$ cat src/rtl/sevenseg_sign_reader.sv
// Seven-segment sign/magnitude reader: samples the active-low two-digit bus,
// waits for it to hold steady, decodes it to a 4-bit two's-complement value
// and hands each new value out over valid/ready. Illegal patterns are counted.
module sevenseg_sign_reader #(
    parameter int STABLE_CYCLES = 4,
    parameter int ERR_W         = 8
) (
    input  logic             clk,
    input  logic             rst_n,
    input  logic [6:0]       seg1,
    input  logic [6:0]       seg0,
    input  logic             out_ready,
    input  logic             clr_err,
    output logic [3:0]       out_value,
    output logic             out_valid,
    output logic             err,
    output logic             ovf,
    output logic [ERR_W-1:0] err_count
);

    typedef enum logic [1:0] {IDLE, SETTLE, HOLD} state_t;

    localparam logic [13:0] BLANK    = 14'h3FFF;
    localparam logic [7:0]  STABLE_N = 8'(STABLE_CYCLES);

    state_t      state, state_nxt;
    logic [13:0] samp, prev;
    logic [7:0]  cnt, cnt_nxt;
    logic        dec_fire;
    logic        dec_ok;
    logic [3:0]  dec_val;

    // Magnitude digit lookup: {legal, magnitude}
    function automatic logic [4:0] mag_lookup(input logic [6:0] s);
        case (s)
            7'b0000001: mag_lookup = {1'b1, 4'd0};
            7'b1001111: mag_lookup = {1'b1, 4'd1};
            7'b0010010: mag_lookup = {1'b1, 4'd2};
            7'b0000110: mag_lookup = {1'b1, 4'd3};
            7'b1001100: mag_lookup = {1'b1, 4'd4};
            7'b0100100: mag_lookup = {1'b1, 4'd5};
            7'b0100000: mag_lookup = {1'b1, 4'd6};
            7'b0001111: mag_lookup = {1'b1, 4'd7};
            7'b0000000: mag_lookup = {1'b1, 4'd8};
            default:    mag_lookup = {1'b0, 4'd0};
        endcase
    endfunction

    // Combine sign and magnitude; negative zero and positive eight are illegal
    always_comb begin
        logic [4:0] m;
        m       = mag_lookup(samp[6:0]);
        dec_ok  = 1'b0;
        dec_val = 4'd0;
        if (m[4]) begin
            if (samp[13:7] == 7'b1111111 && m[3:0] != 4'd8) begin
                dec_ok  = 1'b1;
                dec_val = m[3:0];
            end else if (samp[13:7] == 7'b1111110 && m[3:0] != 4'd0) begin
                dec_ok  = 1'b1;
                dec_val = 4'd0 - m[3:0];
            end
        end
    end

    // Input sample register and one-sample history
    always_ff @(posedge clk or negedge rst_n) begin
        if (!rst_n) begin
            samp <= BLANK;
            prev <= BLANK;
        end else begin
            samp <= {seg1, seg0};
            prev <= samp;
        end
    end

    // FSM state and stability counter
    always_ff @(posedge clk or negedge rst_n) begin
        if (!rst_n) begin
            state <= IDLE;
            cnt   <= 8'd0;
        end else begin
            state <= state_nxt;
            cnt   <= cnt_nxt;
        end
    end

    // Next state: count identical samples, fire one decode when stable
    always_comb begin
        state_nxt = state;
        cnt_nxt   = cnt;
        dec_fire  = 1'b0;
        if (samp == BLANK) begin
            state_nxt = IDLE;
            cnt_nxt   = 8'd0;
        end else if (state == SETTLE && samp == prev) begin
            cnt_nxt = cnt + 8'd1;
            if (cnt + 8'd1 == STABLE_N) begin
                dec_fire  = 1'b1;
                state_nxt = HOLD;
            end
        end else if (state == HOLD && samp == prev) begin
            state_nxt = HOLD;
        end else begin
            // Fresh non-blank pattern: this sample is the first of the run
            cnt_nxt = 8'd1;
            if (STABLE_N == 8'd1) begin
                dec_fire  = 1'b1;
                state_nxt = HOLD;
            end else begin
                state_nxt = SETTLE;
            end
        end
    end

    // Output handshake: new decode wins over transfer, ovf on unconsumed overwrite
    always_ff @(posedge clk or negedge rst_n) begin
        if (!rst_n) begin
            out_value <= 4'd0;
            out_valid <= 1'b0;
            ovf       <= 1'b0;
        end else begin
            ovf <= 1'b0;
            if (dec_fire && dec_ok) begin
                out_value <= dec_val;
                out_valid <= 1'b1;
                ovf       <= out_valid && !out_ready;
            end else if (out_valid && out_ready) begin
                out_valid <= 1'b0;
            end
        end
    end

    // Error pulse and saturating counter; clear beats increment
    always_ff @(posedge clk or negedge rst_n) begin
        if (!rst_n) begin
            err       <= 1'b0;
            err_count <= '0;
        end else begin
            err <= dec_fire && !dec_ok;
            if (clr_err)
                err_count <= '0;
            else if (dec_fire && !dec_ok && err_count != {ERR_W{1'b1}})
                err_count <= err_count + ERR_W'(1);
        end
    end

endmodule

$ cat config.mk
export PLATFORM = asap7
export DESIGN_NAME = sevenseg_sign_reader
export DESIGN_NICKNAME = d
export VERILOG_FILES = /design/src/rtl/sevenseg_sign_reader.sv
export SDC_FILE = /design/constraint.sdc
export NUM_CORES = 1
export LEC_CHECK = 0
export ABC_AREA = 1
export BUFFER_PORTS_ARGS = -buffer_cell BUFx2_ASAP7_75t_R
export CAP_MARGIN = 40
export CORE_ASPECT_RATIO = 1.4
export CORE_MARGIN = 0.5
export CORE_UTILIZATION = 33
export CORNER = BC
export CTS_CLUSTER_DIAMETER = 20
export DETAILED_ROUTE_END_ITERATION = 10
export GPL_ROUTABILITY_DRIVEN = 0
export GPL_TIMING_DRIVEN = 0
export PLACE_DENSITY = 0.57
export SLEW_MARGIN = 5
export SYNTH_ARGS = -nofsm -noshare
export SYNTH_HDL_FRONTEND = slang
export SYNTH_SLANG_ARGS = --single-unit
$ cat constraint.sdc
# times in ps, capacitances in fF
create_clock -name clk -period 480 [get_ports clk]
set_clock_uncertainty 15 [all_clocks]
set_input_delay 0 -clock clk [delete_from_list [all_inputs] [get_ports clk]]
set_output_delay 0 -clock clk [all_outputs]
set_load 5 [all_outputs]
==> results of run 1 <==
## registers in the layout (all words and copies together), names as in the netlist
signal     cells
err            1
err_count      8
out_valid      1
samp          14
cnt            8
ovf            1
out_value      4
state          2
prev          14
## where the power goes
group / internal, mW / switching [mW] / total, mW
Combinational: 0.0331 / 0.0332 / 0.0663
Sequential: 0.122 / 0.00487 / 0.127
Clock: 0.0306 / 0.0614 / 0.0920
Total: 0.185 / 0.0995 / 0.285
## cells by family after synthesis
logic type | Yosys count
AOI/OAI and AO/OA | 37
DFF | 53
xor gates and xnor gates | 22
and+or+nand+nor | 111
buffers and inverters | 62
other | 1
## final cells by class
type	count	area, µm²	share of cell area [%]
flip-flops and latches	53	20.1	33.4
repair buffers	135	10.1	16.8
clock buffers	5	0.510	0.848
well taps	100	2.92	4.84
clock inverters	3	0.510	0.848
plain buffers	4	0.700	1.16
inverters	58	3.02	5.01
tie cells	53	2.32	3.85
multi-input cells	170	20.0	33.3
## layout by cell type (no fill, tap or decap), drive strengths merged
cell type and count:
NAND2 33, AO21 4, AO22 2, TIEHI 53, AO32 3, NOR3 2, OR4 1, AND2 9
BUF 144, CKINVDC 1, NAND3 9, XOR2 12, OA21 5, INV 60, OAI22 2, AOI21 8
DFFASRHQN 53, OAI21 13, NOR2 40, AND4 2, AND3 15, XNOR2 10
## critical path, delay by kind of cell, from the launching register on
kind | cells | cell delay, ps
buffers and inverters | 1 | 10
AND/OR/NAND/NOR | 6 | 90
AO/OA/AOI/OAI | 4 | 79
flip-flops | 1 | 68
## worst max path at each step
stage          startpoint           end  slack [ps]  depth (start not counted)
6_report          samp[0]  err_count[3]         201                         11
4_1_cts           samp[0]  err_count[3]         201                         11
3_3_place_gp      samp[0]  err_count[2]         206                         11
2_1_floorplan     samp[0]  err_count[4]         222                         11
5_1_grt           samp[0]  err_count[1]         188                         11
3_5_place_dp      samp[0]  err_count[3]         205                         11
## stage by stage
step	utilization [%]	std cells	power [mW]	setup WS [ps]
floorplan	-	338	0.167	222
CTS	46.1	581	0.286	201
detailed placement	39.6	471	0.179	205
finish	46.1	581	0.285	201
global placement	39.4	470	0.177	206
global route	46.1	581	0.295	188
## metal layers
layer | global-route usage, % | up-vias | wire (µm)
M1 | - | 1196 | -
M2 | 12.2 | 1617 | 239
M3 | 14.9 | 73 | 434
M4 | 1.24 | 32 | 24
M5 | 2.13 | 0 | 26
M6 | 0 | 0 | 0
M7 | 0 | - | 0
## what timing repair did
action / in CTS / in global routing
gates resized for setup: 0 / 0
hold endpoints to repair: 77 / 0
hold buffers: 102 / 0
==> qor.log, run 1 <==
[outcome] status completed
[synthesis] Synth area leaders DFFASRHQNx1 46%, NOR2x1 6.4%, NAND2x1 4.8%, INVx1 3.9%, XOR2x2 3.7%
[synthesis] number of standard cells after synthesis 286
[worst_setup_path] largest incremental delay on the critical path 68 ps
[layout] Filler Cell Count 703
[worst_setup_path] category of the worst setup path launch point flip-flop
[die] Chip Height 14.6 µm
[routing] initial detailed-routing violation count 23
[layout] cell area after layout 60.2 µm²
[worst_setup_path] endpoint of the most critical register-to-register path err_count[3]
[clock_tree] clock latency of the later-clocked register in the worst-skew pair 45 ps
[die] width of the chip 10.7 µm
[worst_setup_path] required time worst endpoint 498 ps
[synthesis] sequential share of the synthesized area 45.8%
[routing] mean routed wirelength per cell 1.25 µm
[clock_tree] clock slew at reported path FFs 23 ps
[clock_tree] number of sinks on the clock net 53
[global_routing] largest net degree at the start of global routing 28
[synthesis] most used standard cell by instance count after synthesis DFFASRHQNx1
[pwr] cell area power density 4730 nW/µm²
[routing] DR DRC count 0
[layout] Diodes inserted 0
[synthesis] post-synthesis cell type count 33
[layout] signed area change from the synthesized netlist to the final layout 37.1%
[routing] mean number of vias per cell 5.02
[placed_design] placed cell areas 51.7 µm²
[timing] FMAX 3590 MHz
[clock_tree] root buffer selected by CTS BUFx4
[pwr] leakage component of the power 30.2 nW
[worst_setup_path] crit path DAT 297 ps
[placed_design] number of input and output port buffers inserted 32
[synthesis] compound-gate portion of the synthesized area 9.60%
[global_routing] first-pass GRT wire length 1280 µm
[synthesis] dominant synthesized flop cell DFFASRHQNx1
[synthesis] top post-synthesis cells by count 53 x DFFASRHQNx1, 39 x INVx1, 32 x NOR2x1
[routing] total number of vias 2,918
[clock_tree] H-tree levels 2
[synthesis] total of flip-flops plus latches after synthesis 53
[clock_tree] CTS tree built
[worst_setup_path] Setup CP Type reg2reg
[layout] fraction of final layout cells with drive strength greater than 1 45.9%
[timing] Relative slew margins 69.0%
[synthesis] async set or reset register ratio after synthesis 100%
[synthesis] share of the synthesized netlist area taken by xor and xnor gates 8.21%
[clock_tree] Post-CTS Setup Inserts 0
[die] # rows 50
[timing] count of endpoints failing hold in the final timing report 0
[worst_setup_path] endpoint class of the critical path flip-flop
[timing] hold_ws 6.59 ps
[clock_tree] Max Root-Sink Buffers 2
[timing] Period Utilization, post-route 58.1%
[run] Max Cap Viol 0
[timing] max-slew violations 0
[routing] sum of routed wire length over all layers 725 µm
[timing] Setup violations, final 0
[pwr] worst ir drop on vdd 2160 µV
[synthesis] area leader, netlist DFFASRHQNx1
[worst_setup_path] register-to-register setup slack 201 ps
[timing] minimum clock period after layout 279 ps
[die] Placeable Area 130 µm²
[synthesis] post-synthesis share of cell area spent on full adders, half adders and majority gates 0%
[worst_setup_path] reg-to-reg startpoint samp[0]
[worst_setup_path] standard cell with the maximum stage delay on the critical path DFFASRHQNx1
[clock_tree] TritonCTS Buffers 5
[hold_path] Worst Hold Class in2async
[synthesis] largest family of logic cells by synthesized area simple AND/OR/NAND/NOR gates
[layout] nets 498
[synthesis] post-synthesis cell area 43.9 µm²
[worst_setup_path] worst-path cell chain NAND2x2 > NOR2x2 > INVx1 > AOI21x1 > NOR2x2 > AOI21x1 > OAI21x1 > NAND2x2 > OAI21x1 > NOR2x1 > NOR2x1
[timing] setup tns final 0 ps
[synthesis] Simple-Gate Fraction of Synth Area 27.8%
[worst_setup_path] path depth of the worst reg2reg path 11
[die] starting density of the core 33.6%
[global_routing] GRT Overall Usage 6.34%
[die] total I/O pin count 33
[synthesis] yosys warns 1
[global_routing] number of global-route vias before repair 3,021
[timing] unrepaired setup endpoints after global routing no
[routing] Antenna Violating Nets Remaining 0
[global_routing] sum of overflow across all layers after global routing 0
[timing] Slew @ Worst Pin 99.3 ps
[placed_design] HPWL after detailed placement 508 µm
[worst_setup_path] crit-path max FO 5
[die] Die Area 157 µm²
[synthesis] share of Yosys cell area claimed by the top area cell type 45.8%
[routing] number of detailed-routing iterations run before antenna repair 4
[synthesis] syn_area_per_cell 0.153 µm²
Power figures use the tool's default switching activity.
==> run 2, diff against run 1 <==
- clock period: 480 -> 270 ps (I/O delays scaled with it)
==> qor.log, run 2 (synthesis results as in run 1) <==
[routing] DR DRC count 0
[placed_design] number of input and output port buffers inserted 32
[worst_setup_path] reg-to-reg startpoint samp[5]
[hold_path] Hold Path Origin seg1[1]
[pwr] power after layout 0.508 mW
[routing] number of detailed-routing iterations run before antenna repair 4
[hold_path] Worst Hold Path Cells 7
[timing] FMAX 3820 MHz
[global_routing] largest net degree at the start of global routing 28
[layout] Diodes inserted 0
[routing] M3 wire len 448 µm
[timing] Period Utilization, post-route 97.0%
[clock_tree] clock slew at reported path FFs 24 ps
[routing] mean routed wirelength per cell 1.25 µm
[clock_tree] Max Root-Sink Buffers 2
[layout] leading cell types in the layout, fill and taps excluded 134 x BUFx2, 53 x DFFASRHQNx1, 53 x TIEHIx1, 38 x INVx1, 31 x NOR2x1
[placed_design] Cell Count Post-Placement 471
[layout] cell area after layout 61.2 µm²
[worst_setup_path] worst path buffer plus inverter count 0
[hold_path] Worst Hold Endpoint samp[8]
[worst_setup_path] largest incremental delay on the critical path 59 ps
[die] width of the chip 10.7 µm
[global_routing] number of global-route vias before repair 3,044
[clock_tree] TritonCTS Buffers 5
[clock_tree] number of sinks on the clock net 53
[clock_tree] CTS tree built
[clock_tree] H-tree levels 2
[routing] detailed-routing wirelength on M2 242 µm
[placed_design] Setup WS pre-CTS -5.29 ps
[layout] fin cells 591
[worst_setup_path] required time worst endpoint 297 ps
[layout] fraction of final layout cells with drive strength greater than 1 47.7%
[worst_setup_path] category of cells accounting for the largest share of critical-path delay simple AND/OR/NAND/NOR gates
[routing] mean number of vias per cell 5.00
[routing] highest metal layer with signal wires M5
[timing] Slew @ Worst Pin 99.2 ps
[timing] setup tns final 0 ps
[die] Die Area 157 µm²
[global_routing] first-pass GRT wire length 1290 µm
[outcome] status completed
[timing] Setup violations, final 0
[routing] Antenna Violating Nets Remaining 0
[worst_setup_path] standard cell with the maximum stage delay on the critical path DFFASRHQNx1
[layout] largest registers ranked by flip-flop count prev (14), samp (14)
[routing] total number of vias 2,957
[pwr] leakage component of the power 31.7 nW
[layout] most common library cell in the layout ignoring fill and taps BUFx2
[routing] initial detailed-routing violation count 25
[worst_setup_path] Setup CP Type reg2reg
[die] starting density of the core 33.6%
[global_routing] sum of overflow across all layers after global routing 0
[layout] nets 508
[timing] minimum clock period after layout 262 ps
[timing] Setup WS post-layout 8.12 ps
[worst_setup_path] crit-path max FO 6
[layout] signed area change from the synthesized netlist to the final layout 39.5%
[placed_design] placed cell areas 51.7 µm²
[worst_setup_path] category of the worst setup path launch point flip-flop
[pwr] cell area power density 8300 nW/µm²
[placed_design] HPWL after detailed placement 508 µm
[worst_setup_path] crit path DAT 289 ps
[hold_path] Worst Hold Class in2reg
[worst_setup_path] endpoint of the most critical register-to-register path err_count[3]
[run] Max Cap Viol 0
[worst_setup_path] path depth of the worst reg2reg path 11
[worst_setup_path] endpoint class of the critical path flip-flop
[routing] sum of routed wire length over all layers 741 µm
[die] # rows 50
[die] total I/O pin count 33
[worst_setup_path] register-to-register setup slack 8 ps
[clock_tree] clock latency of the later-clocked register in the worst-skew pair 45 ps
[die] Placeable Area 130 µm²
[worst_setup_path] worst-path cell chain XNOR2x2 > NAND2x2 > NOR2x2 > NAND2x2 > NOR2x2 > NAND3x2 > NOR2x2 > NAND2x2 > OAI21x1 > NOR2x1 > NOR2x1
[pwr] worst ir drop on vdd 3760 µV
[timing] max-slew violations 0
[die] Chip Height 14.6 µm
[timing] unrepaired setup endpoints after global routing yes
[timing] Relative slew margins 69.0%
[clock_tree] root buffer selected by CTS BUFx4
[global_routing] GRT Overall Usage 6.41%
[timing] count of endpoints failing hold in the final timing report 0
[routing] DR WL M4 24 µm
[run 2: tightest hold or removal path, delay by kind of cell]
family,cells,cell delay (ps)
buf+inv,7,82
[run 2: through the flow]
stage / utilization, % / hold slack (ps)
2_1_floorplan: - / -40.8
3_3_place_gp: 39.4 / -14.0
3_5_place_dp: 39.6 / -13.9
4_1_cts: 46.2 / 5.44
5_1_grt: 46.9 / 6.01
6_report: 46.9 / 7.22
[run 2: how the worst max path moves through the flow]
| stage | startpoint | to | slack [ps] | cells after the start |
|---|---|---|---|---|
| detailed placement | samp[0] | err_count[3] | -5 | 11 |
| floorplan | samp[0] | err_count[4] | 12 | 11 |
| finish | samp[5] | err_count[3] | 8 | 11 |
| CTS | samp[5] | err_count[3] | 1 | 10 |
| global route | samp[4] | err_count[1] | -0.1 | 12 |
| global placement | samp[0] | err_count[2] | -4 | 11 |
[run 2: cell type report]
type,count,area (µm²)
fill,705,69.3
multi-input combinational,170,20.1
sequential,53,20.1
timing repair buffer,145,11.0
inverter,58,3.03
tap,100,2.92
tie,53,2.32
buffer,4,0.700
clock buffer,5,0.510
clock inverter,3,0.510
[run 2: repair_timing]
item                                    CTS  global route
pin swaps                                 0             5
endpoints found under the hold margin    77             0
hold buffers                            102             0
gates resized for setup                   0             3
setup buffers                             1             9
endpoints found under the setup margin    8             9
[run 2: report_power, final]
part / switching [mW] / internal, mW
clock: 0.109 / 0.0544
sequential: 0.00791 / 0.216
combinational: 0.0602 / 0.0600
total: 0.177 / 0.331
[run 2: metal layers]
metal	track usage, %	vias to the layer above
M7	0	-
M6	0	0
M5	2.13	0
M4	1.24	32
M3	15.2	74
M2	12.1	1635
M1	-	1216
==> run 3, diff against run 2 <==
- RECOVER_POWER: default -> 25
==> qor.log, run 3 (synthesis results as in run 1) <==
[timing] Setup violations, final 0
[layout] leading cell types in the layout, fill and taps excluded 135 x BUFx2, 53 x DFFASRHQNx1, 53 x TIEHIx1, 38 x INVx1, 31 x NOR2x1
[clock_tree] H-tree levels 2
[placed_design] Setup WS pre-CTS -5.29 ps
[timing] unrepaired setup endpoints after global routing yes
[routing] number of detailed-routing iterations run before antenna repair 4
[timing] count of endpoints failing hold in the final timing report 0
[worst_setup_path] critical path launch point samp[5]
[layout] fraction of final layout cells with drive strength greater than 1 47.7%
[timing] max-slew violations 0
[layout] signed area change from the synthesized netlist to the final layout 38.9%
[clock_tree] CTS tree built
[die] Chip Height 14.6 µm
[routing] mean routed wirelength per cell 1.26 µm
[clock_tree] clock latency of the later-clocked register in the worst-skew pair 45 ps
[timing] FMAX 3820 MHz
[layout] nets 508
[die] Die Area 157 µm²
[worst_setup_path] path depth of the worst reg2reg path 11
[routing] Antenna Violating Nets Remaining 0
[die] total I/O pin count 33
[routing] DR DRC count 0
[clock_tree] number of sinks on the clock net 53
[timing] minimum clock period after layout 262 ps
[global_routing] sum of overflow across all layers after global routing 0
[global_routing] number of global-route vias before repair 3,044
[die] starting density of the core 33.6%
[layout] most common library cell in the layout ignoring fill and taps BUFx2
[worst_setup_path] CP Capture Point err_count[3]
[worst_setup_path] Setup CP Type reg2reg
[run] Max Cap Viol 0
[timing] Slew @ Worst Pin 111 ps
[die] Placeable Area 130 µm²
[routing] sum of routed wire length over all layers 742 µm
[routing] initial detailed-routing violation count 25
[global_routing] largest net degree at the start of global routing 28
[routing] mean number of vias per cell 5.01
[routing] total number of vias 2,958
[clock_tree] root buffer selected by CTS BUFx4
[worst_setup_path] category of the worst setup path launch point flip-flop
[pwr] cell area power density 8300 nW/µm²
[global_routing] GRT Overall Usage 6.41%
[hold_path] Worst Hold Path Cells 7
[worst_setup_path] endpoint class of the critical path flip-flop
[placed_design] HPWL after detailed placement 508 µm
[timing] Setup WS post-layout 8.12 ps
[layout] final design utilization 46.7%
[worst_setup_path] register-to-register setup slack 8 ps
[die] # rows 50
[worst_setup_path] endpoint of the most critical register-to-register path err_count[3]
[hold_path] Worst Hold Class in2reg
[worst_setup_path] crit path DAT 289 ps
[layout] Diodes inserted 0
[worst_setup_path] crit-path max FO 6
[worst_setup_path] required time worst endpoint 297 ps
[timing] Period Utilization, post-route 97.0%
[timing] Relative slew margins 65.2%
[clock_tree] Max Root-Sink Buffers 2
[worst_setup_path] reg-to-reg startpoint samp[5]
[clock_tree] clock slew at reported path FFs 24 ps
[placed_design] number of input and output port buffers inserted 32
[pwr] leakage component of the power 31.4 nW
[global_routing] first-pass GRT wire length 1290 µm
[die] width of the chip 10.7 µm
[pwr] worst ir drop on vdd 3760 µV
[outcome] status completed
[layout] largest registers ranked by flip-flop count prev (14), samp (14)
[clock_tree] TritonCTS Buffers 5
run 3: changes by cell type in the layout (fill, tap and decap cells not counted):
cell | before | now
BUFx16f | 1 | 0
BUFx2 | 134 | 135
run 3: worst min-delay path by stage:
stage                     startpoint       to  slack [ps]
after global placement       seg0[5]  samp[5]         -14
after CTS                    seg0[2]  samp[2]           5
after floorplan                rst_n  prev[0]         -41
after detailed placement     seg0[5]  samp[5]         -14
after global routing         seg0[0]  samp[0]           6
final                        seg1[1]  samp[8]           7
run 3: per-layer routing:
metal	up-vias	wire length (µm)	track usage [%]
M7	-	0	0
M6	0	0	0
M5	0	26	2.13
M4	32	24	1.24
M3	75	448	15.2
M2	1635	242	12.1
M1	1216	-	-
run 3: stage by stage:
step / std cells / cell area [µm²] / power, mW / hold slack, ps / setup TNS, ps
floorplan: 338 / 46.2 / 0.297 / -40.8 / 0
global placement: 470 / 51.4 / 0.315 / -14.0 / -16.7
detailed placement: 471 / 51.7 / 0.318 / -13.9 / -24.6
CTS: 582 / 60.3 / 0.510 / 5.44 / 0
global route: 591 / 61.0 / 0.524 / 6.01 / -0.147
finish: 591 / 61.0 / 0.506 / 7.22 / 0
run 3: repair_timing:
action / 4_1_cts / 5_1_grt
pin swaps: 0 / 5
hold endpoints to repair: 77 / 0
setup buffers: 1 / 9
hold buffers: 102 / 0
setup endpoints to repair: 8 / 9
gates resized for setup: 0 / 3
run 3: cell type report:
class,count,area [µm²]
fill,708,69.5
multi-input combinational,170,20.1
sequential,53,20.1
timing repair buffer,145,10.8
inverter,58,3.03
tap,100,2.92
tie,53,2.32
buffer,4,0.700
clock buffer,5,0.510
clock inverter,3,0.510
run 3: critical path, stage by stage, from the launching register on:
cell	delay, ps
DFFASRHQNx1	59
XNOR2x2	33
NAND2x2	9
NOR2x2	11
NAND2x2	12
NOR2x2	12
NAND3x2	19
NOR2x2	23
NAND2x2	16
OAI21x1	20
NOR2x1	14
NOR2x1	8
run 3: where the power goes:
group          internal [mW]  leakage, nW  switching, mW
logic                 0.0585         24.8         0.0600
registers              0.216         5.95        0.00791
clock network         0.0544        0.621          0.109
